The PDK used here is ASAP7 with modified .lib files: the timing, capacitance and power values were changed, while the .lef, .gds and wire RC files are unchanged. All results below are for the modified .lib, and differ from what the original PDK gives.

$ cat src/rtl/control_unit_if.sv
// Control-unit <-> datapath bundle: IR into the sequencer, datapath controls out.
// Optional Instr_Count port appears only when CU_INSTR_COUNT_EN is defined.
interface control_unit_if #(
    parameter int instr_bits     = 16,
    parameter int reg_addr_width = 4,
    parameter int d_addr_width   = 8,
    parameter int alu_sel_bits   = 3
);
    logic [instr_bits-1:0]     IR;
    logic                      PC_Clr;
    logic                      PC_Up;
    logic                      IR_Ld;
    logic [d_addr_width-1:0]   D_Addr;
    logic                      D_Wr;
    logic                      RF_s;
    logic [reg_addr_width-1:0] RF_W_Addr;
    logic                      RF_W_en;
    logic [reg_addr_width-1:0] RF_Ra_Addr;
    logic [reg_addr_width-1:0] RF_Rb_Addr;
    logic [alu_sel_bits-1:0]   ALU_s0;
    logic [3:0]                OutState;
`ifdef CU_INSTR_COUNT_EN
    logic [15:0]               Instr_Count;
`endif

    modport master (
        input  IR,
        output PC_Clr, PC_Up, IR_Ld, D_Addr, D_Wr, RF_s, RF_W_Addr, RF_W_en,
        output RF_Ra_Addr, RF_Rb_Addr, ALU_s0, OutState
`ifdef CU_INSTR_COUNT_EN
        , output Instr_Count
`endif
    );

    modport slave (
        output IR,
        input  PC_Clr, PC_Up, IR_Ld, D_Addr, D_Wr, RF_s, RF_W_Addr, RF_W_en,
        input  RF_Ra_Addr, RF_Rb_Addr, ALU_s0, OutState
`ifdef CU_INSTR_COUNT_EN
        , input Instr_Count
`endif
    );
endinterface

$ cat src/rtl/control_unit.sv
// Moore fetch/decode/execute sequencer; outputs depend on state plus IR fields only.
// Optional macro CU_INSTR_COUNT_EN adds a 16-bit decoded-instruction counter.
module control_unit #(
    parameter int instr_bits     = 16,
    parameter int reg_addr_width = 4,
    parameter int d_addr_width   = 8,
    parameter int alu_sel_bits   = 3
) (
    input  logic          Clk,
    input  logic          Reset,
    control_unit_if.master bus
);
    localparam logic [3:0] S_INIT   = 4'd0;
    localparam logic [3:0] S_FETCH  = 4'd1;
    localparam logic [3:0] S_DECODE = 4'd2;
    localparam logic [3:0] S_NOOP   = 4'd3;
    localparam logic [3:0] S_LOADA  = 4'd4;
    localparam logic [3:0] S_LOADB  = 4'd5;
    localparam logic [3:0] S_STORE  = 4'd6;
    localparam logic [3:0] S_ADD    = 4'd7;
    localparam logic [3:0] S_SUB    = 4'd8;
    localparam logic [3:0] S_HALT   = 4'd9;

    logic [3:0] state;
    logic [3:0] state_nxt;
    logic [3:0] opcode;

    assign opcode = bus.IR[instr_bits-1 -: 4];

    always_ff @(posedge Clk or posedge Reset) begin
        if (Reset) state <= S_INIT;
        else       state <= state_nxt;
    end

    always_comb begin
        state_nxt = state;
        case (state)
            S_INIT:   state_nxt = S_FETCH;
            S_FETCH:  state_nxt = S_DECODE;
            S_DECODE: begin
                case (opcode)
                    4'b0001: state_nxt = S_STORE;
                    4'b0010: state_nxt = S_LOADA;
                    4'b0011: state_nxt = S_ADD;
                    4'b0100: state_nxt = S_SUB;
                    4'b0101: state_nxt = S_HALT;
                    default: state_nxt = S_NOOP;
                endcase
            end
            S_NOOP:   state_nxt = S_FETCH;
            S_LOADA:  state_nxt = S_LOADB;
            S_LOADB:  state_nxt = S_FETCH;
            S_STORE:  state_nxt = S_FETCH;
            S_ADD:    state_nxt = S_FETCH;
            S_SUB:    state_nxt = S_FETCH;
            S_HALT:   state_nxt = S_HALT;
            default:  state_nxt = S_INIT;
        endcase
    end

    always_comb begin
        bus.PC_Clr     = 1'b0;
        bus.PC_Up      = 1'b0;
        bus.IR_Ld      = 1'b0;
        bus.D_Addr     = '0;
        bus.D_Wr       = 1'b0;
        bus.RF_s       = 1'b0;
        bus.RF_W_Addr  = '0;
        bus.RF_W_en    = 1'b0;
        bus.RF_Ra_Addr = '0;
        bus.RF_Rb_Addr = '0;
        bus.ALU_s0     = '0;
        bus.OutState   = state;
        case (state)
            S_INIT:  bus.PC_Clr = 1'b1;
            S_FETCH: begin
                bus.PC_Up = 1'b1;
                bus.IR_Ld = 1'b1;
            end
            // LoadA holds the RAM address one extra cycle so sync-read data is valid in LoadB.
            S_LOADA, S_LOADB: begin
                bus.D_Addr    = bus.IR[11:4];
                bus.RF_s      = 1'b1;
                bus.RF_W_Addr = bus.IR[3:0];
                bus.RF_W_en   = (state == S_LOADB);
            end
            S_STORE: begin
                bus.D_Addr     = bus.IR[7:0];
                bus.RF_Ra_Addr = bus.IR[11:8];
                bus.D_Wr       = 1'b1;
            end
            S_ADD, S_SUB: begin
                bus.RF_Ra_Addr = bus.IR[11:8];
                bus.RF_Rb_Addr = bus.IR[7:4];
                bus.RF_W_Addr  = bus.IR[3:0];
                bus.ALU_s0     = (state == S_ADD) ? 3'd1 : 3'd2;
                bus.RF_W_en    = 1'b1;
            end
            default: ;
        endcase
    end

`ifdef CU_INSTR_COUNT_EN
    logic [15:0] instr_cnt;

    // Every decoded instruction leaves Decode exactly once, Halt included.
    always_ff @(posedge Clk or posedge Reset) begin
        if (Reset)                  instr_cnt <= 16'd0;
        else if (state == S_DECODE) instr_cnt <= instr_cnt + 16'd1;
    end

    assign bus.Instr_Count = instr_cnt;
`endif
endmodule

$ cat src/flat_wrapper.sv
// flat-port wrapper written by rule: the top's interface ports become plain ports
module control_unit_flat 
#(
    parameter int instr_bits     = 16,
    parameter int reg_addr_width = 4,
    parameter int d_addr_width   = 8,
    parameter int alu_sel_bits   = 3
)
  (Clk, Reset, bus_IR, bus_PC_Clr, bus_PC_Up, bus_IR_Ld, bus_D_Addr, bus_D_Wr, bus_RF_s, bus_RF_W_Addr, bus_RF_W_en, bus_RF_Ra_Addr, bus_RF_Rb_Addr, bus_ALU_s0, bus_OutState);
  control_unit_if #(.instr_bits(instr_bits), .reg_addr_width(reg_addr_width), .d_addr_width(d_addr_width), .alu_sel_bits(alu_sel_bits)) bus_i ();
  input  logic Clk;
  input  logic Reset;
  input wire logic [$bits(bus_i.IR)-1:0] bus_IR;
  output wire logic [$bits(bus_i.PC_Clr)-1:0] bus_PC_Clr;
  output wire logic [$bits(bus_i.PC_Up)-1:0] bus_PC_Up;
  output wire logic [$bits(bus_i.IR_Ld)-1:0] bus_IR_Ld;
  output wire logic [$bits(bus_i.D_Addr)-1:0] bus_D_Addr;
  output wire logic [$bits(bus_i.D_Wr)-1:0] bus_D_Wr;
  output wire logic [$bits(bus_i.RF_s)-1:0] bus_RF_s;
  output wire logic [$bits(bus_i.RF_W_Addr)-1:0] bus_RF_W_Addr;
  output wire logic [$bits(bus_i.RF_W_en)-1:0] bus_RF_W_en;
  output wire logic [$bits(bus_i.RF_Ra_Addr)-1:0] bus_RF_Ra_Addr;
  output wire logic [$bits(bus_i.RF_Rb_Addr)-1:0] bus_RF_Rb_Addr;
  output wire logic [$bits(bus_i.ALU_s0)-1:0] bus_ALU_s0;
  output wire logic [$bits(bus_i.OutState)-1:0] bus_OutState;
  assign bus_i.IR = bus_IR;
  assign bus_PC_Clr = bus_i.PC_Clr;
  assign bus_PC_Up = bus_i.PC_Up;
  assign bus_IR_Ld = bus_i.IR_Ld;
  assign bus_D_Addr = bus_i.D_Addr;
  assign bus_D_Wr = bus_i.D_Wr;
  assign bus_RF_s = bus_i.RF_s;
  assign bus_RF_W_Addr = bus_i.RF_W_Addr;
  assign bus_RF_W_en = bus_i.RF_W_en;
  assign bus_RF_Ra_Addr = bus_i.RF_Ra_Addr;
  assign bus_RF_Rb_Addr = bus_i.RF_Rb_Addr;
  assign bus_ALU_s0 = bus_i.ALU_s0;
  assign bus_OutState = bus_i.OutState;
  control_unit #(.instr_bits(instr_bits), .reg_addr_width(reg_addr_width), .d_addr_width(d_addr_width), .alu_sel_bits(alu_sel_bits)) u_core (.Clk(Clk), .Reset(Reset), .bus(bus_i));
endmodule
$ cat config.mk
export PLATFORM = asap7
export DESIGN_NAME = control_unit_flat
export DESIGN_NICKNAME = d
export VERILOG_FILES = /design/src/rtl/control_unit_if.sv /design/src/rtl/control_unit.sv /design/src/flat_wrapper.sv
export SDC_FILE = /design/constraint.sdc
export NUM_CORES = 1
export LEC_CHECK = 0
export BUFFER_PORTS_ARGS = -buffer_cell BUFx2_ASAP7_75t_R
export CAP_MARGIN = 30
export CORE_MARGIN = 3
export CORE_UTILIZATION = 48
export CORNER = TC
export CTS_BUF_LIST = BUFx4_ASAP7_75t_R BUFx8_ASAP7_75t_R
export DETAILED_ROUTE_END_ITERATION = 16
export GPL_ROUTABILITY_DRIVEN = 0
export PLACE_DENSITY = 0.88
export SLEW_MARGIN = 15
export SYNTH_ARGS = -nofsm -noshare
export SYNTH_HDL_FRONTEND = slang
export SYNTH_SLANG_ARGS = --single-unit
export TC_NLDM_LIB_FILES = /design/modified/asap7sc7p5t_AO_RVT_TT_nldm_211120.lib /design/modified/asap7sc7p5t_INVBUF_RVT_TT_nldm_220122.lib /design/modified/asap7sc7p5t_OA_RVT_TT_nldm_211120.lib /design/modified/asap7sc7p5t_SIMPLE_RVT_TT_nldm_211120.lib /design/modified/asap7sc7p5t_SEQ_RVT_TT_nldm_220123.lib
$ cat constraint.sdc
# times in ps, capacitances in fF
create_clock -name Clk -period 390 [get_ports Clk]
set_input_delay 0 -clock Clk [delete_from_list [all_inputs] [get_ports Clk]]
set_output_delay 0 -clock Clk [all_outputs]
set_load 10 [all_outputs]
$ cat asap7_excerpts/config.mk
# Excerpt of asap7/config.mk
# The design's config.mk overrides what is set with ?=.
export DONT_USE_CELLS          = *x1p*_ASAP7* *xp*_ASAP7*
export DONT_USE_CELLS          += SDF* ICG*
export PLACE_DENSITY ?= 0.60
export MIN_ROUTING_LAYER       ?= M2
export MIN_CLK_ROUTING_LAYER   ?= M4
export MAX_ROUTING_LAYER       ?= M7
$ cat asap7_excerpts/tech.lef
# Excerpt of asap7/lef/asap7_tech_1x_201209.lef
LAYER M2
  TYPE ROUTING ;
  DIRECTION HORIZONTAL ;
  WIDTH 0.018 ;
  PITCH 0.045 0.036 ;
END M2
LAYER M3
  TYPE ROUTING ;
  DIRECTION VERTICAL ;
  PITCH 0.036 ;
  WIDTH 0.018 ;
END M3
LAYER M4
  TYPE ROUTING ;
  DIRECTION HORIZONTAL ;
  PITCH 0.048 ;
  WIDTH 0.024 ;
END M4
LAYER M5
  TYPE ROUTING ;
  DIRECTION VERTICAL ;
  PITCH 0.048 ;
  WIDTH 0.024 ;
END M5
LAYER M6
  TYPE ROUTING ;
  DIRECTION HORIZONTAL ;
  PITCH 0.064 ;
  WIDTH 0.032 ;
END M6
LAYER M7
  TYPE ROUTING ;
  DIRECTION VERTICAL ;
  PITCH 0.064 ;
  WIDTH 0.032 ;
  TYPE ROUTING ;
  DIRECTION VERTICAL ;
END M7
# Excerpt of asap7/lef/asap7sc7p5t_28_R_1x_220121a.lef
SITE asap7sc7p5t
  CLASS CORE ;
  SIZE 0.054 BY 0.270 ;
END asap7sc7p5t
$ cat asap7_excerpts/setRC.tcl
# Excerpt of asap7/setRC.tcl
# Resistance in kohm and capacitance in fF, per um of wire. Final timing uses extracted values instead.
set_layer_rc -layer M2 -resistance 4.62311E-02 -capacitance 1.84542E-01
set_layer_rc -layer M3 -resistance 3.63251E-02 -capacitance 1.53955E-01
set_layer_rc -layer M4 -resistance 2.03083E-02 -capacitance 1.89434E-01
set_layer_rc -layer M5 -resistance 1.93005E-02 -capacitance 1.71593E-01
set_layer_rc -layer M6 -resistance 1.18619E-02 -capacitance 1.76146E-01
set_layer_rc -layer M7 -resistance 1.25311E-02 -capacitance 1.47030E-01
set_wire_rc -signal -resistance 3.23151E-02 -capacitance 1.73323E-01
set_wire_rc -clock -resistance 5.13971E-02 -capacitance 1.44549E-01
$ cat asap7_excerpts/modified/cells.lib
/* Modified .lib (not the original ASAP7 values) */
/* An excerpt, not the whole library; the values are the modified ones that the flow read. Cells:
   for some kinds of gate, the type with the most total area after synthesis (run 1). Some cells of
   the worst setup path after synthesis (run 1) are included. Some of that path's arcs have their
   delay table, with only the index points near the path's slews and loads. Where several tables fit
   an arc's edges, the slowest sets its delay; tables that set no delay on this path are left out.
   The other tables are samples, cut to their first index points. Units and nominal conditions, the
   same in each file, are given once. Other cells, attributes and tables are omitted. */
/* /design/modified/asap7sc7p5t_AO_RVT_TT_nldm_211120.lib (modified) */
library (asap7sc7p5t_AO_RVT_TT_nldm_211120) {
  delay_model : table_lookup;
  capacitive_load_unit (1,ff);
  leakage_power_unit : "1pW";
  time_unit : "1ps";
  voltage_unit : "1V";
  nom_voltage : 0.7;
  lu_table_template (delay_template_7x7_x1) {
    variable_1 : input_net_transition;
    variable_2 : total_output_net_capacitance;
  }
  power_lut_template (power_template_7x7_x1) {
    variable_1 : input_transition_time;
    variable_2 : total_output_net_capacitance;
  }
  cell (AO22x1_ASAP7_75t_R) {
    area : 0.13122;
    leakage_power () {
      value : 107.481;
    }
    pin (Y) {
      direction : output;
      function : "(A1 * A2) + (B1 * B2)";
      internal_power () {
        related_pin : "B2";
        when : "(!A1 * !A2 * B1)";
        rise_power (power_template_7x7_x1) {
          index_1 ("5, 10");
          index_2 ("0.72, 1.44");
          values ( \
            "0.0819617, 0.0853208", \
            "0.0797268, 0.082743" \
          );
        }
      }
    }
    pin (A1) {
      direction : input;
      capacitance : 0.268766;
    }
    pin (A2) {
      direction : input;
      capacitance : 0.294175;
    }
    pin (B1) {
      direction : input;
      capacitance : 0.285791;
    }
    pin (B2) {
      direction : input;
      capacitance : 0.304878;
    }
  }
  cell (AO32x1_ASAP7_75t_R) {
    area : 0.11664;
    pin (Y) {
      direction : output;
      function : "(A1 * A2 * A3) + (B1 * B2)";
      timing () {
        related_pin : "B1";
        timing_sense : positive_unate;
        timing_type : combinational;
        when : "(A1 * A2 * !A3 * B2)";
        cell_rise (delay_template_7x7_x1) {
          index_1 ("40, 80");
          index_2 ("0.72, 1.44");
          values ( \
            "26.7923, 30.0333", \
            "33.005, 36.3603" \
          );
        }
      }
    }
    pin (A1) {
      direction : input;
      capacitance : 0.361727;
    }
    pin (A2) {
      direction : input;
      capacitance : 0.300148;
    }
    pin (A3) {
      direction : input;
      capacitance : 0.335035;
    }
    pin (B1) {
      direction : input;
      capacitance : 0.318997;
    }
    pin (B2) {
      direction : input;
      capacitance : 0.288816;
    }
  }
}
/* /design/modified/asap7sc7p5t_INVBUF_RVT_TT_nldm_220122.lib (modified) */
library (asap7sc7p5t_INVBUF_RVT_TT_nldm_211120) {
  lu_table_template (delay_template_7x7_x1) {
    variable_1 : input_net_transition;
    variable_2 : total_output_net_capacitance;
  }
  cell (BUFx2_ASAP7_75t_R) {
    area : 0.0729;
    pin (Y) {
      direction : output;
      function : "A";
      timing () {
        related_pin : "A";
        timing_sense : positive_unate;
        timing_type : combinational;
        cell_rise (delay_template_7x7_x1) {
          index_1 ("5, 10, 20");
          index_2 ("1.44, 2.88, 5.76, 11.52, 23.04, 46.08");
          values ( \
            "16.1108, 19.265, 24.949, 35.8308, 57.3145, 100.181", \
            "17.8019, 20.8899, 26.678, 37.4951, 58.9551, 101.827", \
            "20.8752, 23.9841, 29.643, 40.4575, 61.9619, 104.834" \
          );
        }
      }
    }
    pin (A) {
      direction : input;
      capacitance : 0.357967;
    }
  }
  cell (BUFx3_ASAP7_75t_R) {
    area : 0.08748;
    leakage_power () {
      value : 175.987;
    }
    pin (Y) {
      direction : output;
      function : "A";
    }
    pin (A) {
      direction : input;
      capacitance : 0.421825;
    }
  }
  cell (BUFx6f_ASAP7_75t_R) {
    area : 0.1458;
    pin (Y) {
      direction : output;
      function : "A";
      timing () {
        related_pin : "A";
        timing_sense : positive_unate;
        timing_type : combinational;
        cell_fall (delay_template_7x7_x1) {
          index_1 ("5, 10, 20");
          index_2 ("2.88, 5.76");
          values ( \
            "14.9045, 17.018", \
            "16.6247, 18.74", \
            "19.9848, 22.0702" \
          );
        }
      }
    }
    pin (A) {
      direction : input;
      capacitance : 0.805923;
    }
  }
  cell (INVx3_ASAP7_75t_R) {
    area : 0.0729;
    pin (Y) {
      direction : output;
      function : "!A";
      timing () {
        related_pin : "A";
        timing_sense : negative_unate;
        timing_type : combinational;
        cell_rise (delay_template_7x7_x1) {
          index_1 ("5, 10");
          index_2 ("11.52, 23.04");
          values ( \
            "16.2746, 29.1938", \
            "17.8214, 30.8031" \
          );
        }
      }
    }
    pin (A) {
      direction : input;
      capacitance : 1.25447;
    }
  }
  cell (INVx5_ASAP7_75t_R) {
    area : 0.10206;
    leakage_power () {
      value : 278.815;
    }
    pin (Y) {
      direction : output;
      function : "!A";
    }
    pin (A) {
      direction : input;
      capacitance : 2.06432;
    }
  }
}
/* /design/modified/asap7sc7p5t_OA_RVT_TT_nldm_211120.lib (modified) */
library (asap7sc7p5t_OA_RVT_TT_nldm_211120) {
  lu_table_template (delay_template_7x7_x1) {
    variable_1 : input_net_transition;
    variable_2 : total_output_net_capacitance;
  }
  cell (OA211x2_ASAP7_75t_R) {
    area : 0.11664;
    leakage_power () {
      value : 293.125;
    }
    pin (Y) {
      direction : output;
      function : "(A1 * B * C) + (A2 * B * C)";
      timing () {
        related_pin : "A1";
        timing_sense : positive_unate;
        timing_type : combinational;
        cell_rise (delay_template_7x7_x1) {
          index_1 ("5, 10");
          index_2 ("1.44, 2.88, 5.76");
          values ( \
            "26.5702, 30.7987, 37.8586", \
            "27.9933, 32.2271, 39.2787" \
          );
        }
      }
    }
    pin (A1) {
      direction : input;
      capacitance : 0.429521;
    }
    pin (A2) {
      direction : input;
      capacitance : 0.454879;
    }
    pin (B) {
      direction : input;
      capacitance : 0.346555;
    }
    pin (C) {
      direction : input;
      capacitance : 0.35592;
    }
  }
}
/* /design/modified/asap7sc7p5t_SIMPLE_RVT_TT_nldm_211120.lib (modified) */
library (asap7sc7p5t_SIMPLE_RVT_TT_nldm_211120) {
  lu_table_template (delay_template_7x7_x1) {
    variable_1 : input_net_transition;
    variable_2 : total_output_net_capacitance;
  }
  power_lut_template (power_template_7x7_x1) {
    variable_1 : input_transition_time;
    variable_2 : total_output_net_capacitance;
  }
  cell (AND2x2_ASAP7_75t_R) {
    area : 0.08748;
    leakage_power () {
      value : 169.258;
    }
    pin (Y) {
      direction : output;
      function : "(A * B)";
      internal_power () {
        related_pin : "B";
        rise_power (power_template_7x7_x1) {
          index_1 ("5, 10");
          index_2 ("1.44, 2.88, 5.76");
          values ( \
            "0.148832, 0.15557, 0.16247", \
            "0.145958, 0.152622, 0.159679" \
          );
        }
      }
    }
    pin (A) {
      direction : input;
      capacitance : 0.43016;
    }
    pin (B) {
      direction : input;
      capacitance : 0.468427;
    }
  }
  cell (AND3x1_ASAP7_75t_R) {
    area : 0.08748;
    pin (Y) {
      direction : output;
      function : "(A * B * C)";
      timing () {
        related_pin : "A";
        timing_sense : positive_unate;
        timing_type : combinational;
        cell_rise (delay_template_7x7_x1) {
          index_1 ("10, 20, 40");
          index_2 ("0.72, 1.44, 2.88");
          values ( \
            "20.6471, 24.0555, 29.7465", \
            "23.1979, 26.5084, 32.2554", \
            "27.5348, 30.9447, 36.7645" \
          );
        }
      }
    }
    pin (A) {
      direction : input;
      capacitance : 0.524882;
    }
    pin (B) {
      direction : input;
      capacitance : 0.492183;
    }
    pin (C) {
      direction : input;
      capacitance : 0.491538;
    }
  }
  cell (NAND2x1_ASAP7_75t_R) {
    area : 0.08748;
    leakage_power () {
      value : 150.539;
    }
    pin (Y) {
      direction : output;
      function : "(!A) + (!B)";
      timing () {
        related_pin : "A";
        timing_sense : negative_unate;
        timing_type : combinational;
        cell_rise (delay_template_7x7_x1) {
          index_1 ("5, 10");
          index_2 ("0.72, 1.44");
          values ( \
            "10.2733, 13.2079", \
            "11.9716, 15.0025" \
          );
        }
      }
    }
    pin (A) {
      direction : input;
      capacitance : 0.712932;
    }
    pin (B) {
      direction : input;
      capacitance : 0.713038;
    }
  }
  cell (NOR2x1_ASAP7_75t_R) {
    area : 0.08748;
    leakage_power () {
      value : 96.8341;
    }
    pin (Y) {
      direction : output;
      function : "(!A * !B)";
      timing () {
        related_pin : "A";
        timing_sense : negative_unate;
        timing_type : combinational;
        cell_rise (delay_template_7x7_x1) {
          index_1 ("5, 10");
          index_2 ("0.72, 1.44");
          values ( \
            "5.98252, 7.79102", \
            "6.95173, 8.77451" \
          );
        }
      }
    }
    pin (A) {
      direction : input;
      capacitance : 0.670911;
    }
    pin (B) {
      direction : input;
      capacitance : 0.681511;
    }
  }
  cell (OR3x1_ASAP7_75t_R) {
    area : 0.08748;
    leakage_power () {
      value : 132.374;
    }
    pin (Y) {
      direction : output;
      function : "(A) + (B) + (C)";
      timing () {
        related_pin : "A";
        timing_sense : positive_unate;
        timing_type : combinational;
        cell_rise (delay_template_7x7_x1) {
          index_1 ("5, 10");
          index_2 ("0.72, 1.44, 2.88");
          values ( \
            "12.2403, 15.0558, 20.4062", \
            "13.782, 16.5921, 21.951" \
          );
        }
      }
    }
    pin (A) {
      direction : input;
      capacitance : 0.526443;
    }
    pin (B) {
      direction : input;
      capacitance : 0.492225;
    }
    pin (C) {
      direction : input;
      capacitance : 0.49248;
    }
  }
  cell (TIEHIx1_ASAP7_75t_R) {
    area : 0.04374;
    leakage_power () {
      value : 1.11358;
    }
    pin (H) {
      direction : output;
      function : "1";
    }
  }
  cell (XOR2x2_ASAP7_75t_R) {
    area : 0.16038;
    leakage_power () {
      value : 275.189;
    }
    pin (Y) {
      direction : output;
      function : "(A * !B) + (!A * B)";
      timing () {
        related_pin : "A";
        timing_sense : positive_unate;
        timing_type : combinational;
        when : "!B";
        cell_rise (delay_template_7x7_x1) {
          index_1 ("5, 10");
          index_2 ("1.44, 2.88");
          values ( \
            "15.0063, 17.5513", \
            "15.7921, 18.3354" \
          );
        }
      }
    }
    pin (A) {
      direction : input;
      capacitance : 0.911629;
    }
    pin (B) {
      direction : input;
      capacitance : 0.962311;
    }
  }
}
/* /design/modified/asap7sc7p5t_SEQ_RVT_TT_nldm_220123.lib (modified) */
library (asap7sc7p5t_SEQ_RVT_TT_nldm_220123) {
  lu_table_template (delay_template_7x7) {
    variable_1 : input_net_transition;
    variable_2 : total_output_net_capacitance;
  }
  power_lut_template (passive_power_template_7x1) {
    variable_1 : input_transition_time;
  }
  cell (DFFASRHQNx1_ASAP7_75t_R) {
    area : 0.37908;
    leakage_power () {
      value : 340.495;
    }
    pin (QN) {
      direction : output;
      function : "IQN";
      timing () {
        related_pin : "CLK";
        timing_sense : non_unate;
        timing_type : rising_edge;
        cell_fall (delay_template_7x7) {
          index_1 ("5, 10, 20");
          index_2 ("0.72, 1.44, 2.88");
          values ( \
            "33.4824, 37.2051, 43.0183", \
            "34.5778, 38.3091, 44.1251", \
            "36.7265, 40.4588, 46.276" \
          );
        }
      }
    }
    pin (CLK) {
      direction : input;
      capacitance : 0.41198;
      internal_power () {
        when : "(!D * !RESETN * !SETN * !QN)";
        rise_power (passive_power_template_7x1) {
          index_1 ("5, 10");
          values ( \
            "0.176229, 0.174311" \
          );
        }
      }
    }
    pin (D) {
      direction : input;
      capacitance : 0.499894;
    }
    pin (RESETN) {
      direction : input;
      capacitance : 0.658413;
    }
    pin (SETN) {
      direction : input;
      capacitance : 0.960711;
    }
    ff (IQN,IQNN) {
      clear : "!SETN";
      clocked_on : "CLK";
      next_state : "!D";
      preset : "!RESETN";
    }
  }
}
(results with the modified .lib)
## Yosys cells after proc, flatten, opt, wreduce, memory -nomap -nowiden

Index checks and enable logic that the tools add are counted.

- Logic and storage cells: 34
- Register bits: 4
- Input port bits: 18
- Bits in writable memories: 0
- Memories kept: 0
- ROM bits: 0
- Latch bits: 0
- Output and inout port bits: 33

- Equal/unequal tests: 14
- Div/mod/pow operators: 0
- $add $sub $neg: 0
- $lt $le $gt $ge: 0
- Muxes and demuxes: 13
- Bitwise operators: 0
- Shifts and indexed selects: 0
- Reductions and logical operators: 6
- Multipliers: 0

Operators by type and width:

| cell | count |
|---|---|
| $pmux W4 S5 | 2 |
| $eq A4 B3 Y1 const B | 6 |
| $eq A4 B2 Y1 const B | 4 |
| $pmux W8 S2 | 1 |
| $mux W4 | 3 |
| $eq A4 B1 Y1 const B | 2 |
| $eq A4 B4 Y1 const B | 2 |
| $reduce_or A6 Y1 | 1 |
| $logic_not A4 Y1 | 1 |
| $mux W1 | 4 |
| $reduce_or A2 Y1 | 2 |
| $reduce_or A4 Y1 | 1 |
| $mux W3 | 1 |
| $reduce_or A3 Y1 | 1 |
| $mux W2 | 1 |
| $pmux W1 S2 | 1 |

## Longest topological paths before layout

Gate-level depths: netlist (run 1).

- Depth after elaboration: 3
- Mapped depth: 6
- Depth with buffers taken out: 5

## Worst setup path after synthesis (run 1)

OpenSTA, ideal clock, no wires.

- Path kind: register to register
- From: register u_core.state[2], in the netlist u_core.bus.OutState[2]
- To: register u_core.state[2], in the netlist u_core.bus.OutState[2]
- Data required time: 378.2 ps
- Period minus slack after synthesis: 188.4 ps
- Library setup time: 11.8 ps
- Buffers on the path: 3
- Setup slack: 201.6 ps
- Cell stages (with the launch flop): 7
- Arrival time: 176.6 ps
- Cell sequence: DFFASRHQNx1 -> BUFx6f -> INVx3 -> AND3x1 -> BUFx2 -> AO32x1 -> BUFx2

- Word-level cells in the longest chain between the ends: 3
- Elaborated cells between the ends (all ways): 12
- Those cells by class: eq/ne (9); mux (1); reduce/logical (2)

Ends and longest elaborated chain:

| element | line | source |
|---|---|---|
| start, declared | control_unit.sv:24 | `logic [3:0] state;` |
| start signal, assigned | control_unit.sv:32 | `else state <= state_nxt;` |
| $eq A4 B2 Y1, or another cell as far along | control_unit.sv:37 | `case (state)` |
| $reduce_or A6 Y1 (no source line) | n/a |  |
| $pmux W4 S5 (*) | control_unit.sv:37 |  |
| named net u_core.state_nxt[2] | control_unit.sv:25 | `logic [3:0] state_nxt;` |

The timed path passes the listed nets; every way through them passes the cells marked *.

## Final worst setup path (run 1)

- From: register u_core.state[0], in the netlist u_core.bus.OutState[0]
- To: output port bus_RF_Ra_Addr[1]

- Word-level cells in the longest chain between the ends: 3
- Elaborated cells between the ends (all ways): 5
- Those cells by class: eq/ne (3); mux (1); reduce/logical (1)

Ends and longest elaborated chain:

| element | line | source |
|---|---|---|
| $eq A4 B3 Y1 / $eq A4 B4 Y1 (equally long branches) | control_unit.sv:74 | `case (state)` |
| $reduce_or A3 Y1 (no source line) (*) | n/a |  |
| $mux W4 (*) | control_unit.sv:74 |  |
| end, declared | flat_wrapper.sv:22 | `output wire logic [$bits(bus_i.RF_Ra_Addr)-1:0] bus_RF_Ra_Addr;` |

Every way passes the cells marked *; elsewhere a longest branch is shown, timed or not.

## The excerpt's cells in the synthesized netlist (run 1)

Instances and area:

| cell | count | total area (sq um) |
|---|---|---|
| DFFASRHQNx1 | 4 | 1.516 |
| AO22x1 | 8 | 1.050 |
| AND2x2 | 8 | 0.700 |
| BUFx3 | 8 | 0.700 |
| BUFx2 | 7 | 0.510 |
| BUFx6f | 3 | 0.437 |
| NAND2x1 | 4 | 0.350 |
| AND3x1 | 3 | 0.262 |
| OR3x1 | 3 | 0.262 |
| OA211x2 | 2 | 0.233 |
| INVx5 | 2 | 0.204 |
| NOR2x1 | 2 | 0.175 |
| XOR2x2 | 1 | 0.160 |
| AO32x1 | 1 | 0.117 |
| INVx3 | 1 | 0.073 |
| TIEHIx1 | 1 | 0.044 |
| types not in the excerpt (16) | 26 | 2.858 |
| all cells | 84 | 9.652 |

## Worst setup path after synthesis (run 1), arc by arc

OpenSTA, ideal clock, no wires.

- Path kind: register to register
- Clock arrival at the launching flip-flop: 0.0 ps

Arc by arc:

| cell | timing arc | edge in and out | slew at the input (ps) | fanout | load (fF) | cell delay (ps) | arrival at the output (ps) |
|---|---|---|---|---|---|---|---|
| DFFASRHQNx1 | CLK to QN | rise to fall | 0.0 | 1 | 0.81 | 32.8 | 32.8 |
| BUFx6f | A to Y | fall to fall | 14.1 | 8 | 4.74 | 19.3 | 52.2 |
| INVx3 | A to Y | fall to rise | 9.5 | 5 | 11.82 | 18.0 | 70.2 |
| AND3x1 | A to Y | rise to rise | 31.1 | 1 | 0.36 | 23.9 | 94.1 |
| BUFx2 | A to Y | rise to rise | 9.1 | 10 | 12.61 | 39.2 | 133.3 |
| AO32x1 | B1 to Y | rise to rise | 55.0 | 1 | 0.36 | 27.5 | 160.8 |
| BUFx2 | A to Y | rise to rise | 10.0 | 1 | 0.50 | 15.8 | 176.6 |

- Arrival time: 176.6 ps
- Data required time: 378.2 ps
- Setup slack: 201.6 ps

(results with the modified .lib)
==> summary.txt, run 1 <==
Outcome
  • Status: completed

STA
  • Final Skew: between 0.6 and 0.7 ps
  • Pins Over Slew Limit: 0
  • Final setup TNS: 0 ps
  • Fin crit share: 0.625
  • Measured slew at the worst slew-check pin: between 50 and 60 ps
  • Hold Vio Cnt, Final: 0
  • Final-report setup violation count: 0
  • RSZ-0062 raised after global routing: no
  • Relative slew slack: 0.834
  • Final min period: between 200 and 250 ps
  • Fmax: between 4000 and 5000 MHz

Detailed routing
  • Routed wire per std cell: around 2.2 um
  • Drt pass-1 iters: 2
  • Initial DRC Count: 22
  • Antenna viol nets, final: 0
  • DRT M2 WL: between 80 and 90 um
  • Detailed-route via count: 870
  • Routed wl M4: between 40 and 50 um
  • DR top layer: M5
  • DR vias/cell: around 5.6
  • # DRC: 0
  • Final wirelength: 342 um
  • WL M3: between 150 and 200 um

Critical path
  • Kind of critical path: flip-flop to output pin
  • Setup crit start kind: flip-flop
  • Crit path capture type: output pin
  • Critical Path AT: 244 ps
  • Crit path required time: between 300 and 400 ps
  • R2R depth: 4
  • Crit-path max FO: 9

Floorplan
  • Die Y: about 10 um
  • Initial Util: 0.538
  • Rows: 15
  • CORE AREA: between 15 and 20 sq um
  • Width of the die: 10.5 um
  • Full die area: 110 sq um
  • IO Pins: around 50

Synthesis
  • Ys async rst share: 1.00
  • Post-synth top area share: 0.157
  • Post-synth top area cell: DFFASRHQNx1
  • Area contributors post-synth: DFFASRHQNx1 16%, AO22x1 11%, AND2x2 7.3%, BUFx3 7.3%, AND2x4 6.0%
  • Dominant synthesized flop cell: DFFASRHQNx1
  • Sequential-to-total area share from yosys stat: 0.157
  • Syn_area_per_cell: between 0.1 and 0.15 sq um
  • Register bit count reported by yosys: 4
  • Netlist cell types: 32
  • Yosys warns: 1
  • Syn Std Cell Area: ~9.7 sq um
  • Synth top cells by count: 8 x AND2x2, 8 x AO22x1, 8 x BUFx3
  • Mapped Cells: 84

Finish
  • Nets@finish: approximately 150
  • Max reg flops: 4
  • Syn-to-layout area delta: 34.6%
  • # diodes: 0
  • Fraction of layout cells with a size suffix above 1: 0.664

Clock network
  • Clk slew on worst S/H paths: around 9 ps
  • Num CTS Buffers: 3
  • Clock Sinks: 4
  • CTS root buf: BUFx4
  • Maximum clock insertion buffer count: 2
  • Post-CTS sizing: 0
  • CTS tree: built
  • Clock insertion delay at the later pin of the skew report: 40 ps
  • Max H-tree Level: 1

Power and ir drop
  • Pleak: 14.1 nW
  • Clk network pwr share: 0.092
  • Combinational Power Share: 0.760
  • Power Internal: 0.0000497 W
  • Sequential power share: 0.148
  • Maximum VDD drop: between 4000 and 5000 uV
  • Pwr/cell area: 11,200 nW/um^2
  • Net Sw Frac: 0.659
  • Power Total: about 0.00015 W
  • Switching power: around 0.000096 W

Run
  • Max_cap viols: 0

Placement
  • Port Buffer Count: between 40 and 50
  • Post-DP HPWL: ~310 um

Global routing
  • GRT Total Usage: 0.0372
  • Gr ovfl total: 0
  • Largest net degree at the start of global routing: 11
  • First-pass GRT wire length: about 500 um
  • Number of global-route vias before repair: ~880

Min path
  • Hold depth: 3
  • Worst Hold Class: input pin to flip-flop
worst paths after layout:
kind                                                   from  slack [ps]                                to
max                        u_core.bus.OutState[0]$_DFF_PP0_         146                 bus_RF_Ra_Addr[1]
min                                              bus_IR[13]           6  u_core.bus.OutState[2]$_DFF_PP0_
max reg2reg                u_core.bus.OutState[1]$_DFF_PP0_         243  u_core.bus.OutState[3]$_DFF_PP0_
min reg2reg                u_core.bus.OutState[2]$_DFF_PP0_          63  u_core.bus.OutState[3]$_DFF_PP0_
max in group asynchronous                             Reset         367  u_core.bus.OutState[1]$_DFF_PP0_
min in group asynchronous                             Reset          12  u_core.bus.OutState[3]$_DFF_PP0_
routing by layer:
layer,vias up,track usage
M1,348,-
M2,415,0.0505
M3,70,0.0719
M4,37,0.0243
M5,0,0.0391
M6,0,0
M7,-,0
timing repair:
action                    CTS  global route
hold endpoints to repair    6             0
setup buffers               0             0
hold buffers                5             0
cells by family after synthesis:
family                 share of synthesized area
AND/OR/NAND/NOR                            0.340
buffers and inverters                      0.258
AO/OA/AOI/OAI                              0.219
flip-flops                                 0.157
other                                    0.00906
XOR/XNOR                                  0.0166
worst max-delay path: stages (launching register included):
cell and delay [ps]:
DFFASRHQNx1 57, INVx6 13, OR4x2 51, NAND2x1 24, AND2x2 22, BUFx2 34
stage by stage:
stage / utilization / hold WS, ps / area, sq um / instances / setup slack [ps]
2_1_floorplan: - / -5.97 / 9.78 / 87 / 202
3_3_place_gp: 0.687 / 10.1 / 12.3 / 147 / 192
3_5_place_dp: 0.687 / 10.4 / 12.3 / 147 / 190
4_1_cts: 0.724 / 6.15 / 13.0 / 155 / 148
5_1_grt: 0.724 / 7.26 / 13.0 / 155 / 141
6_report: 0.724 / 6.22 / 13.0 / 155 / 146
layout by cell type (no fill, tap or decap), types with 2 or more instances in the layout:
| master | netlist | layout |
|---|---|---|
| TIEHIx1 | 1 | 4 |
| AND3x1 | 3 | 3 |
| DFFASRHQNx1 | 4 | 4 |
| INVx1 | 3 | 3 |
| INVx5 | 2 | 2 |
| BUFx4 | 0 | 3 |
| AND2x2 | 8 | 8 |
| NOR2x1 | 2 | 2 |
| AO21x1 | 4 | 4 |
| OR3x1 | 3 | 3 |
| AO22x1 | 8 | 8 |
| AND4x1 | 3 | 3 |
| NAND2x1 | 4 | 4 |
| BUFx2 | 7 | 54 |
| AND2x4 | 4 | 4 |
| OA211x2 | 2 | 2 |
power by group through the flow:
stage | Combinational (W) | Clock [W] | Sequential (W)
2_1_floorplan | 0.000116 | 0 | 0.0000126
3_3_place_gp | 0.000111 | 0 | 0.0000211
3_5_place_dp | 0.000112 | 0 | 0.0000212
4_1_cts | 0.000113 | 0.0000134 | 0.0000213
5_1_grt | 0.000115 | 0.0000142 | 0.0000222
6_report | 0.000111 | 0.0000134 | 0.0000216
final cells by class:
type	count	area [sq um]
Clock buffer	3	0.306
Sequential cell	4	1.52
Multi-Input combinational cell	51	5.55
Tap cell	30	0.875
Fill cell	111	4.94
Inverter	8	0.583
Tie cell	5	0.219
Timing Repair Buffer	54	3.94
Power figures use the tool's default switching activity.
==> run 2, diff against run 1 <==
--- a/config.mk
+++ b/config.mk
@@ -5,6 +5,7 @@
 export SDC_FILE = /design/constraint.sdc
 export NUM_CORES = 1
 export LEC_CHECK = 0
+export ABC_AREA = 1
 export BUFFER_PORTS_ARGS = -buffer_cell BUFx2_ASAP7_75t_R
 export CAP_MARGIN = 30
 export CORE_MARGIN = 3
@@ -13,7 +14,7 @@
 export CTS_BUF_LIST = BUFx4_ASAP7_75t_R BUFx8_ASAP7_75t_R
 export DETAILED_ROUTE_END_ITERATION = 16
 export GPL_ROUTABILITY_DRIVEN = 0
-export PLACE_DENSITY = 0.88
+export PLACE_DENSITY = 0.84
 export SLEW_MARGIN = 15
 export SYNTH_ARGS = -nofsm -noshare
 export SYNTH_HDL_FRONTEND = slang
==> constraint.sdc (replaced) <==
# times in ps, capacitances in fF
create_clock -name Clk -period 240 [get_ports Clk]
set_input_delay 0 -clock Clk [delete_from_list [all_inputs] [get_ports Clk]]
set_output_delay 0 -clock Clk [all_outputs]
set_load 10 [all_outputs]
(results with the modified .lib)
==> run 2 against run 1 <==
Effect of this change:
- utilization rose by 1.2 points
- non-clock buffer count rose by 3
- wire length rose by 8.2%
- critical endpoint unchanged
- largest power group unchanged
==> summary.txt, run 2 <==
Global routing
  • Gr ovfl total: 0 (unchanged)
  • First-pass GRT wire length: 558 um (was 502 um)
  • Number of global-route vias before repair: 1,065 (was 882)
  • GRT Total Usage: 0.0373 (was 0.0372)
  • Largest net degree at the start of global routing: 12 (was 11)

Clock network
  • Postcts setup bufs: 0 (unchanged)
  • Max H-tree Level: 1 (unchanged)
  • CTS root buf: BUFx4 (unchanged)
  • CTS tree: built (unchanged)
  • Clk slew on worst S/H paths: 10 ps (was 9 ps)
  • Clock insertion delay at the later pin of the skew report: 41 ps (was 40 ps)
  • Clock Sinks: 4 (unchanged)
  • Maximum clock insertion buffer count: 2 (unchanged)
  • Post-CTS sizing: 0 (unchanged)
  • Num CTS Buffers: 3 (unchanged)

Synthesis
  • Post-synth top area share: 0.170 (was 0.157)
  • Synth top cells by count: 20 x INVx1, 19 x NOR2x1, 14 x INVx2, 14 x NOR2x2, 10 x AOI22x1 (was 8 x AND2x2, 8 x AO22x1, 8 x BUFx3)
  • Syn Std Cell Area: 12.0 sq um (was 9.65 sq um)
  • Post-synth top area cell: NOR2x2 (was DFFASRHQNx1)
  • Most frequent cell after synthesis: INVx1
  • Area contributors post-synth: NOR2x2 17%, NOR2x1 14%, DFFASRHQNx1 13%, AOI22x1 12%, INVx1 7.3% (was DFFASRHQNx1 16%, AO22x1 11%, AND2x2 7.3%, BUFx3 7.3%, AND2x4 6.0%)
  • Ys async rst share: 1.00 (unchanged)
  • Dominant synthesized flop cell: DFFASRHQNx1 (unchanged)
  • Netlist cell types: 21 (was 32)
  • Yosys warns: 1 (unchanged)
  • Sequential-to-total area share from yosys stat: 0.126 (was 0.157)
  • Mapped Cells: 111 (was 84)
  • Register bit count reported by yosys: 4 (unchanged)
  • Syn_area_per_cell: 0.108 sq um (was 0.115 sq um)

Critical path
  • Cell family with most CP delay: simple AND/OR/NAND/NOR gates (unchanged)
  • Kind of critical path: flip-flop to output pin (unchanged)
  • Crit-path max cell delay: 54 ps (was 57 ps)
  • FF-to-FF setup slack: 110 ps (was 243 ps)
  • CP Cell Sequence: NAND2x1 > NOR2x2 > NOR3x2 > NOR2x2 > BUFx2 (was INVx6 > OR4x2 > NAND2x1 > AND2x2 > BUFx2)
  • Crit-path max FO: 6 (was 9)
  • Worst r2r src: u_core.bus.OutState[0]$_DFF_PP0_ (was u_core.bus.OutState[1]$_DFF_PP0_)
  • Critical Path AT: 197 ps (was 244 ps)
  • Crit path capture type: output pin (unchanged)
  • Slowest stage cell, crit path: DFFASRHQNx1 (unchanged)
  • Crit path required time: 240 ps (was 390 ps)
  • R2r endpoint: u_core.bus.OutState[2]$_DFF_PP0_ (was u_core.bus.OutState[3]$_DFF_PP0_)
  • R2R depth: 8 (was 4)
  • Worst Path Buf+Inv: 1 (was 2)
  • Setup crit start kind: flip-flop (unchanged)
  • Cell mode on critical path: NOR2x2

STA
  • Fin crit share: 0.819
  • Hold Vio Cnt, Final: 0 (unchanged)
  • Pins Over Slew Limit: 0 (unchanged)
  • Fmax: 5090 MHz
  • Final Skew: 0.793 ps (was 0.624 ps)
  • Relative slew slack: 0.837 (was 0.834)
  • RSZ-0062 raised after global routing: no (unchanged)
  • Final worst setup slack: 43.5 ps (was 146 ps)
  • Final min period: 197 ps
  • Final setup TNS: 0 ps (unchanged)
  • Final-report setup violation count: 0 (unchanged)
  • Measured slew at the worst slew-check pin: 52.1 ps (was 53.2 ps)

Finish
  • Fin cells: 202 (was 155)
  • Max reg flops: 4 (unchanged)
  • # diodes: 0 (unchanged)
  • Nets@finish: 188 (was 145)
  • Commonest non-fill, non-tap cell in the layout: BUFx2 (unchanged)
  • Final instance area: 16.8 sq um (was 13.0 sq um)
  • Commonest non-fill, non-tap cells in the layout: 57 x BUFx2, 20 x INVx1, 19 x NOR2x1 (was 54 x BUFx2, 8 x AND2x2, 8 x AO22x1)
  • Fill count: 127 (was 111)
  • FF+latch area: 1.52 sq um (unchanged)
  • Fraction of layout cells with a size suffix above 1: 0.583 (was 0.664)
  • Area of the multi-input gates: 7.33 sq um (was 5.55 sq um)
  • Syn-to-layout area delta: 39.7% (was 34.6%)

Floorplan
  • Initial Util: 0.527 (was 0.538)
  • Width of the die: 11.0 um (was 10.5 um)
  • CORE AREA: 22.8 sq um (was 17.9 sq um)
  • IO Pins: 51 (unchanged)
  • Die Y: 11.0 um (was 10.5 um)
  • Full die area: 121 sq um (was 110 sq um)
  • Rows: 17 (was 15)

Placement
  • Setup slack after placement: 86.3 ps (was 190 ps)
  • Port Buffer Count: 49 (unchanged)
  • Dpl cell area: 15.9 sq um (was 12.3 sq um)
  • Post-DP HPWL: 350 um (was 305 um)
  • Dpl cells: 191 (was 147)

Min path
  • Hold depth: 6 (was 3)
  • Min-delay src: bus_IR[12] (was bus_IR[13])
  • WHS Endpoint: u_core.bus.OutState[0]$_DFF_PP0_ (was u_core.bus.OutState[2]$_DFF_PP0_)
  • Worst Hold Class: input pin to flip-flop (unchanged)

Power and ir drop
  • Pwr/cell area: 15,800 nW/um^2 (was 11,200 nW/um^2)
  • Pleak: 16.4 nW (was 14.1 nW)
  • Maximum VDD drop: 4800 uV (was 4170 uV)

Detailed routing
  • # DRC: 0 (unchanged)
  • Routed wire per std cell: 1.83 um (was 2.21 um)
  • Antenna viol nets, final: 0 (unchanged)
  • Detailed-route via count: 1,013 (was 870)
  • Initial DRC Count: 2 (was 22)
  • DR vias/cell: 5.01 (was 5.61)
  • Drt pass-1 iters: 2 (unchanged)
  • Final wirelength: 370 um (was 342 um)

Outcome
  • Status: completed (unchanged)

Run
  • Max_cap viols: 0 (unchanged)
[run 2: timing repair]
action / in CTS / in global routing
endpoints found under the hold margin: 7 / 0
hold buffers: 8 / 0
setup endpoints to repair: 0 / 0
[run 2: worst register-to-register path, stage delays in order (launching register included)]
cell and delay, ps:
DFFASRHQNx1 53, INVx6 11, NOR2x2 6, INVx2 7, NOR2x1 10, INVx1 11
NOR2x1 8, AOI21x1 7, INVx2 7
[run 2: worst max path at each step]
stage | start | endpoint | slack, ps | cells after the start
finish | u_core.bus.OutState[0]$_DFF_PP0_ | bus_RF_Ra_Addr[1] | 43 | 5
global route | u_core.bus.OutState[3]$_DFF_PP0_ | bus_RF_W_Addr[1] | 37 | 7
CTS | u_core.bus.OutState[0]$_DFF_PP0_ | bus_RF_Ra_Addr[1] | 43 | 5
detailed placement | u_core.bus.OutState[0]$_DFF_PP0_ | bus_RF_Ra_Addr[1] | 86 | 5
global placement | u_core.bus.OutState[0]$_DFF_PP0_ | bus_RF_Ra_Addr[3] | 89 | 5
floorplan | u_core.bus.OutState[3]$_DFF_PP0_ | bus_RF_Rb_Addr[0] | 82 | 5
[run 2: report_power, final]
group          switching (W)  internal, W
sequential         0.0000151    0.0000174
combinational       0.000161    0.0000489
clock             0.00000717    0.0000155
[run 2: logic make-up (layout without fill, tap and decap cells)]
| kind of cell | count (synthesis) | after routing | share of synthesized area |
|---|---|---|---|
| buf+inv | 46 | 100 | 0.256 |
| simple gates | 43 | 43 | 0.431 |
| compound gates | 16 | 16 | 0.180 |
| flops | 4 | 4 | 0.126 |
| other cells | 2 | 5 | 0.00728 |
[run 2: metal layers]
layer / wire length [um] / track usage / up-vias
M5: 60 / 0.0369 / 0
M4: 46 / 0.0248 / 40
M3: 176 / 0.0772 / 68
M7: 0 / 0 / -
M6: 0 / 0 / 0
M2: 87 / 0.0462 / 484
M1: - / - / 421
[run 2: through the flow]
step	hold WS [ps]	util	power, W
2_1_floorplan	-5.97	-	0.000219
3_3_place_gp	10.2	0.697	0.000241
3_5_place_dp	11.3	0.697	0.000243
4_1_cts	0.475	0.736	0.000268
5_1_grt	1.33	0.736	0.000276
6_report	0.808	0.736	0.000265
[run 2: layout make-up]
cell class                 count  share of cell area
tap                           34              0.0591
timing repair buffer          57               0.248
tie                            5              0.0130
sequential                     4              0.0904
clock buffer                   3              0.0182
inverter                      40               0.135
multi-input combinational     59               0.437
==> run 3, diff against run 2 <==
==> constraint.sdc (replaced) <==
# times in ps, capacitances in fF
create_clock -name Clk -period 200 [get_ports Clk]
set_input_delay 0 -clock Clk [delete_from_list [all_inputs] [get_ports Clk]]
set_output_delay 0 -clock Clk [all_outputs]
set_load 10 [all_outputs]
(results with the modified .lib)
==> run 3 against run 2 <==
Effect of this change:
- clock power increased by 18%
- non-clock buffer count increased by 1
- worst setup slack got worse by 37 ps
- sequential power increased by 19%
- clock skew about the same
- sequential share of layout area decreased by 0.11 points
- cell count increased by 0.50%
- clock-buffer cell count unchanged
- wire length increased by 1.4%
- critical path depth increased by 2
==> summary.txt, run 3 (synthesis gave the netlist of run 2 again) <==
Outcome
  • Status: completed (unchanged)

Clock network
  • Clock Sinks: 4 (unchanged)
  • Max H-tree Level: 1 (unchanged)
  • CTS tree: built (unchanged)
  • Clock insertion delay at the later pin of the skew report: 41 ps (about the same)
  • Maximum clock insertion buffer count: 2 (unchanged)
  • Num CTS Buffers: 3 (unchanged)
  • CTS root buf: BUFx4 (unchanged)
  • Clk slew on worst S/H paths: 9 ps (was 10 ps)

STA
  • Final min period: between 150 and 200 ps
  • RSZ-0062 raised after global routing: no (unchanged)
  • Fmax: slightly above 5000 MHz
  • Hold Vio Cnt, Final: 0 (unchanged)
  • Fin crit share: 0.967
  • Relative slew slack: 0.840 (was 0.837)
  • Final worst setup slack: 6.53 ps (was 43.5 ps)
  • Pins Over Slew Limit: 0 (unchanged)
  • Final setup TNS: 0 ps (unchanged)
  • Final-report setup violation count: 0 (unchanged)
  • Final Skew: 0.754 ps (was 0.793 ps)
  • Measured slew at the worst slew-check pin: 51.3 ps (was 52.1 ps)

Detailed routing
  • Antenna viol nets, final: 0 (unchanged)
  • Drt pass-1 iters: 2 (unchanged)
  • Initial DRC Count: 7 (was 2)
  • Detailed-route via count: 1,034 (was 1,013)
  • # DRC: 0 (unchanged)
  • DR vias/cell: 5.09 (was 5.01)
  • Routed wire per std cell: 1.85 um (was 1.83 um)
  • Final wirelength: 375 um (was 370 um)

Power and ir drop
  • Pwr/cell area: 19,000 nW/um^2 (was 15,800 nW/um^2)
  • Power Internal: 0.000103 W (was 0.0000819 W)
  • Power Total: 0.000323 W (was 0.000265 W)
  • Combinational Power Share: 0.797 (was 0.791)
  • Clk network pwr share: 0.083 (was 0.086)
  • Maximum VDD drop: 6140 uV (was 4800 uV)
  • Net Sw Frac: 0.680 (was 0.691)
  • Switching power: 0.000220 W (was 0.000183 W)
  • Pleak: 16.8 nW (was 16.4 nW)
  • Sequential power share: 0.120 (was 0.123)

Global routing
  • First-pass GRT wire length: 558 um (unchanged)
  • Gr ovfl total: 0 (unchanged)
  • Largest net degree at the start of global routing: 12 (unchanged)
  • GR peak layer: M3 (unchanged)
  • GR Util M2: 0.0477 (was 0.0462)
  • GRT Total Usage: 0.0377 (was 0.0373)
  • Number of global-route vias before repair: 1,064 (was 1,065)
  • Routing usage on M4: 0.0238 (was 0.0248)
  • M3 Usage GRT: 0.0807 (was 0.0772)

Critical path
  • Crit path capture type: output pin (unchanged)
  • Crit path required time: 200 ps (was 240 ps)
  • Critical Path AT: 193 ps (was 197 ps)
  • Setup crit start kind: flip-flop (unchanged)
  • Kind of critical path: flip-flop to output pin (unchanged)
  • Crit-path max FO: 10 (was 6)

Floorplan
  • Initial Util: 0.527 (unchanged)
  • Width of the die: 11.0 um (unchanged)
  • IO Pins: 51 (unchanged)
  • Full die area: 121 sq um (unchanged)
  • Rows: 17 (unchanged)
  • CORE AREA: 22.8 sq um (unchanged)
  • Die Y: 11.0 um (unchanged)

Finish
  • Area of the multi-input gates: 7.33 sq um (unchanged)
  • Fin cells: 203 (was 202)
  • Commonest non-fill, non-tap cells in the layout: 53 x BUFx2, 20 x INVx1, 19 x NOR2x1 (was 57 x BUFx2, 20 x INVx1, 19 x NOR2x1)
  • Nets@finish: 189 (was 188)
  • Fraction of layout cells with a size suffix above 1: 0.586 (was 0.583)
  • Max reg flops: 4 (unchanged)
  • Finished Core Util: 0.745 (was 0.736)
  • Syn-to-layout area delta: 41.4% (was 39.7%)
  • Commonest non-fill, non-tap cell in the layout: BUFx2 (unchanged)
  • Fill count: 129 (was 127)
  • FF+latch area: 1.52 sq um (unchanged)
  • # diodes: 0 (unchanged)

Placement
  • Post-DP HPWL: 343 um (was 350 um)
  • Setup slack after placement: 46.2 ps (was 86.3 ps)
  • Dpl cells: 191 (unchanged)
  • Port Buffer Count: 49 (unchanged)

Run
  • Max_cap viols: 0 (unchanged)

Min path
  • Worst Hold Class: input pin to flip-flop (unchanged)
[run 3: changes by cell type in the layout (fill, tap and decap cells not counted)]
cell and delta:
BUFx2 -4, BUFx3 +4, BUFx6f +1
[run 3: worst paths after layout]
check                      slack (ps)                          endpoint  cells after the start                        startpoint
min                                 1  u_core.bus.OutState[0]$_DFF_PP0_                      6                        bus_IR[12]
min reg2reg                        61  u_core.bus.OutState[3]$_DFF_PP0_                      3  u_core.bus.OutState[3]$_DFF_PP0_
max reg2reg                        70  u_core.bus.OutState[0]$_DFF_PP0_                      6  u_core.bus.OutState[0]$_DFF_PP0_
min in group asynchronous          14  u_core.bus.OutState[1]$_DFF_PP0_                      5                             Reset
max                                 7                 bus_RF_Ra_Addr[1]                      7  u_core.bus.OutState[3]$_DFF_PP0_
max in group asynchronous         155  u_core.bus.OutState[3]$_DFF_PP0_                      6                             Reset
[run 3: repair_timing]
| action | 4_1_cts | 5_1_grt |
|---|---|---|
| endpoints found under the hold margin | 7 | 0 |
| setup endpoints to repair | 0 | 11 |
| setup buffers | 0 | 1 |
| hold buffers | 8 | 0 |
| resized for setup | 0 | 4 |
[run 3: per-stage QoR]
stage | instance area (sq um) | hold WS [ps]
floorplan | 12.1 | -5.97
global placement | 15.9 | 10.2
detailed placement | 15.9 | 11.4
CTS | 16.8 | 0.855
global route | 17.0 | 1.13
finish | 17.0 | 1.01
[run 3: layout make-up]
| class | instances | area share |
|---|---|---|
| Multi-Input combinational cell | 59 | 0.432 |
| Timing Repair Buffer | 58 | 0.257 |
| Inverter | 40 | 0.133 |
| Sequential cell | 4 | 0.0893 |
| Tap cell | 34 | 0.0584 |
| Clock buffer | 3 | 0.0180 |
| Tie cell | 5 | 0.0129 |
[run 3: critical path, cell delays in order (launching register included)]
cell and delay (ps):
DFFASRHQNx1 50, INVx5 10, NOR2x2 9, INVx4 7
NOR2x2 16, NOR3x2 17, NOR2x2 6, BUFx2 34
[run 3: power by group through the flow]
stage / logic [W] / registers, W / clock network, W
final: 0.000258 / 0.0000388 / 0.0000268
after global routing: 0.000269 / 0.0000396 / 0.0000297
after CTS: 0.000254 / 0.0000394 / 0.0000272
after detailed placement: 0.000252 / 0.0000397 / 0
after global placement: 0.000250 / 0.0000392 / 0
after floorplan: 0.000239 / 0.0000244 / 0
[run 3: per-layer routing]
metal	wire length (um)	vias to the layer above
M2	89	492
M7	0	-
M6	0	0
M4	46	40
M1	-	424
M3	187	78
M5	51	0
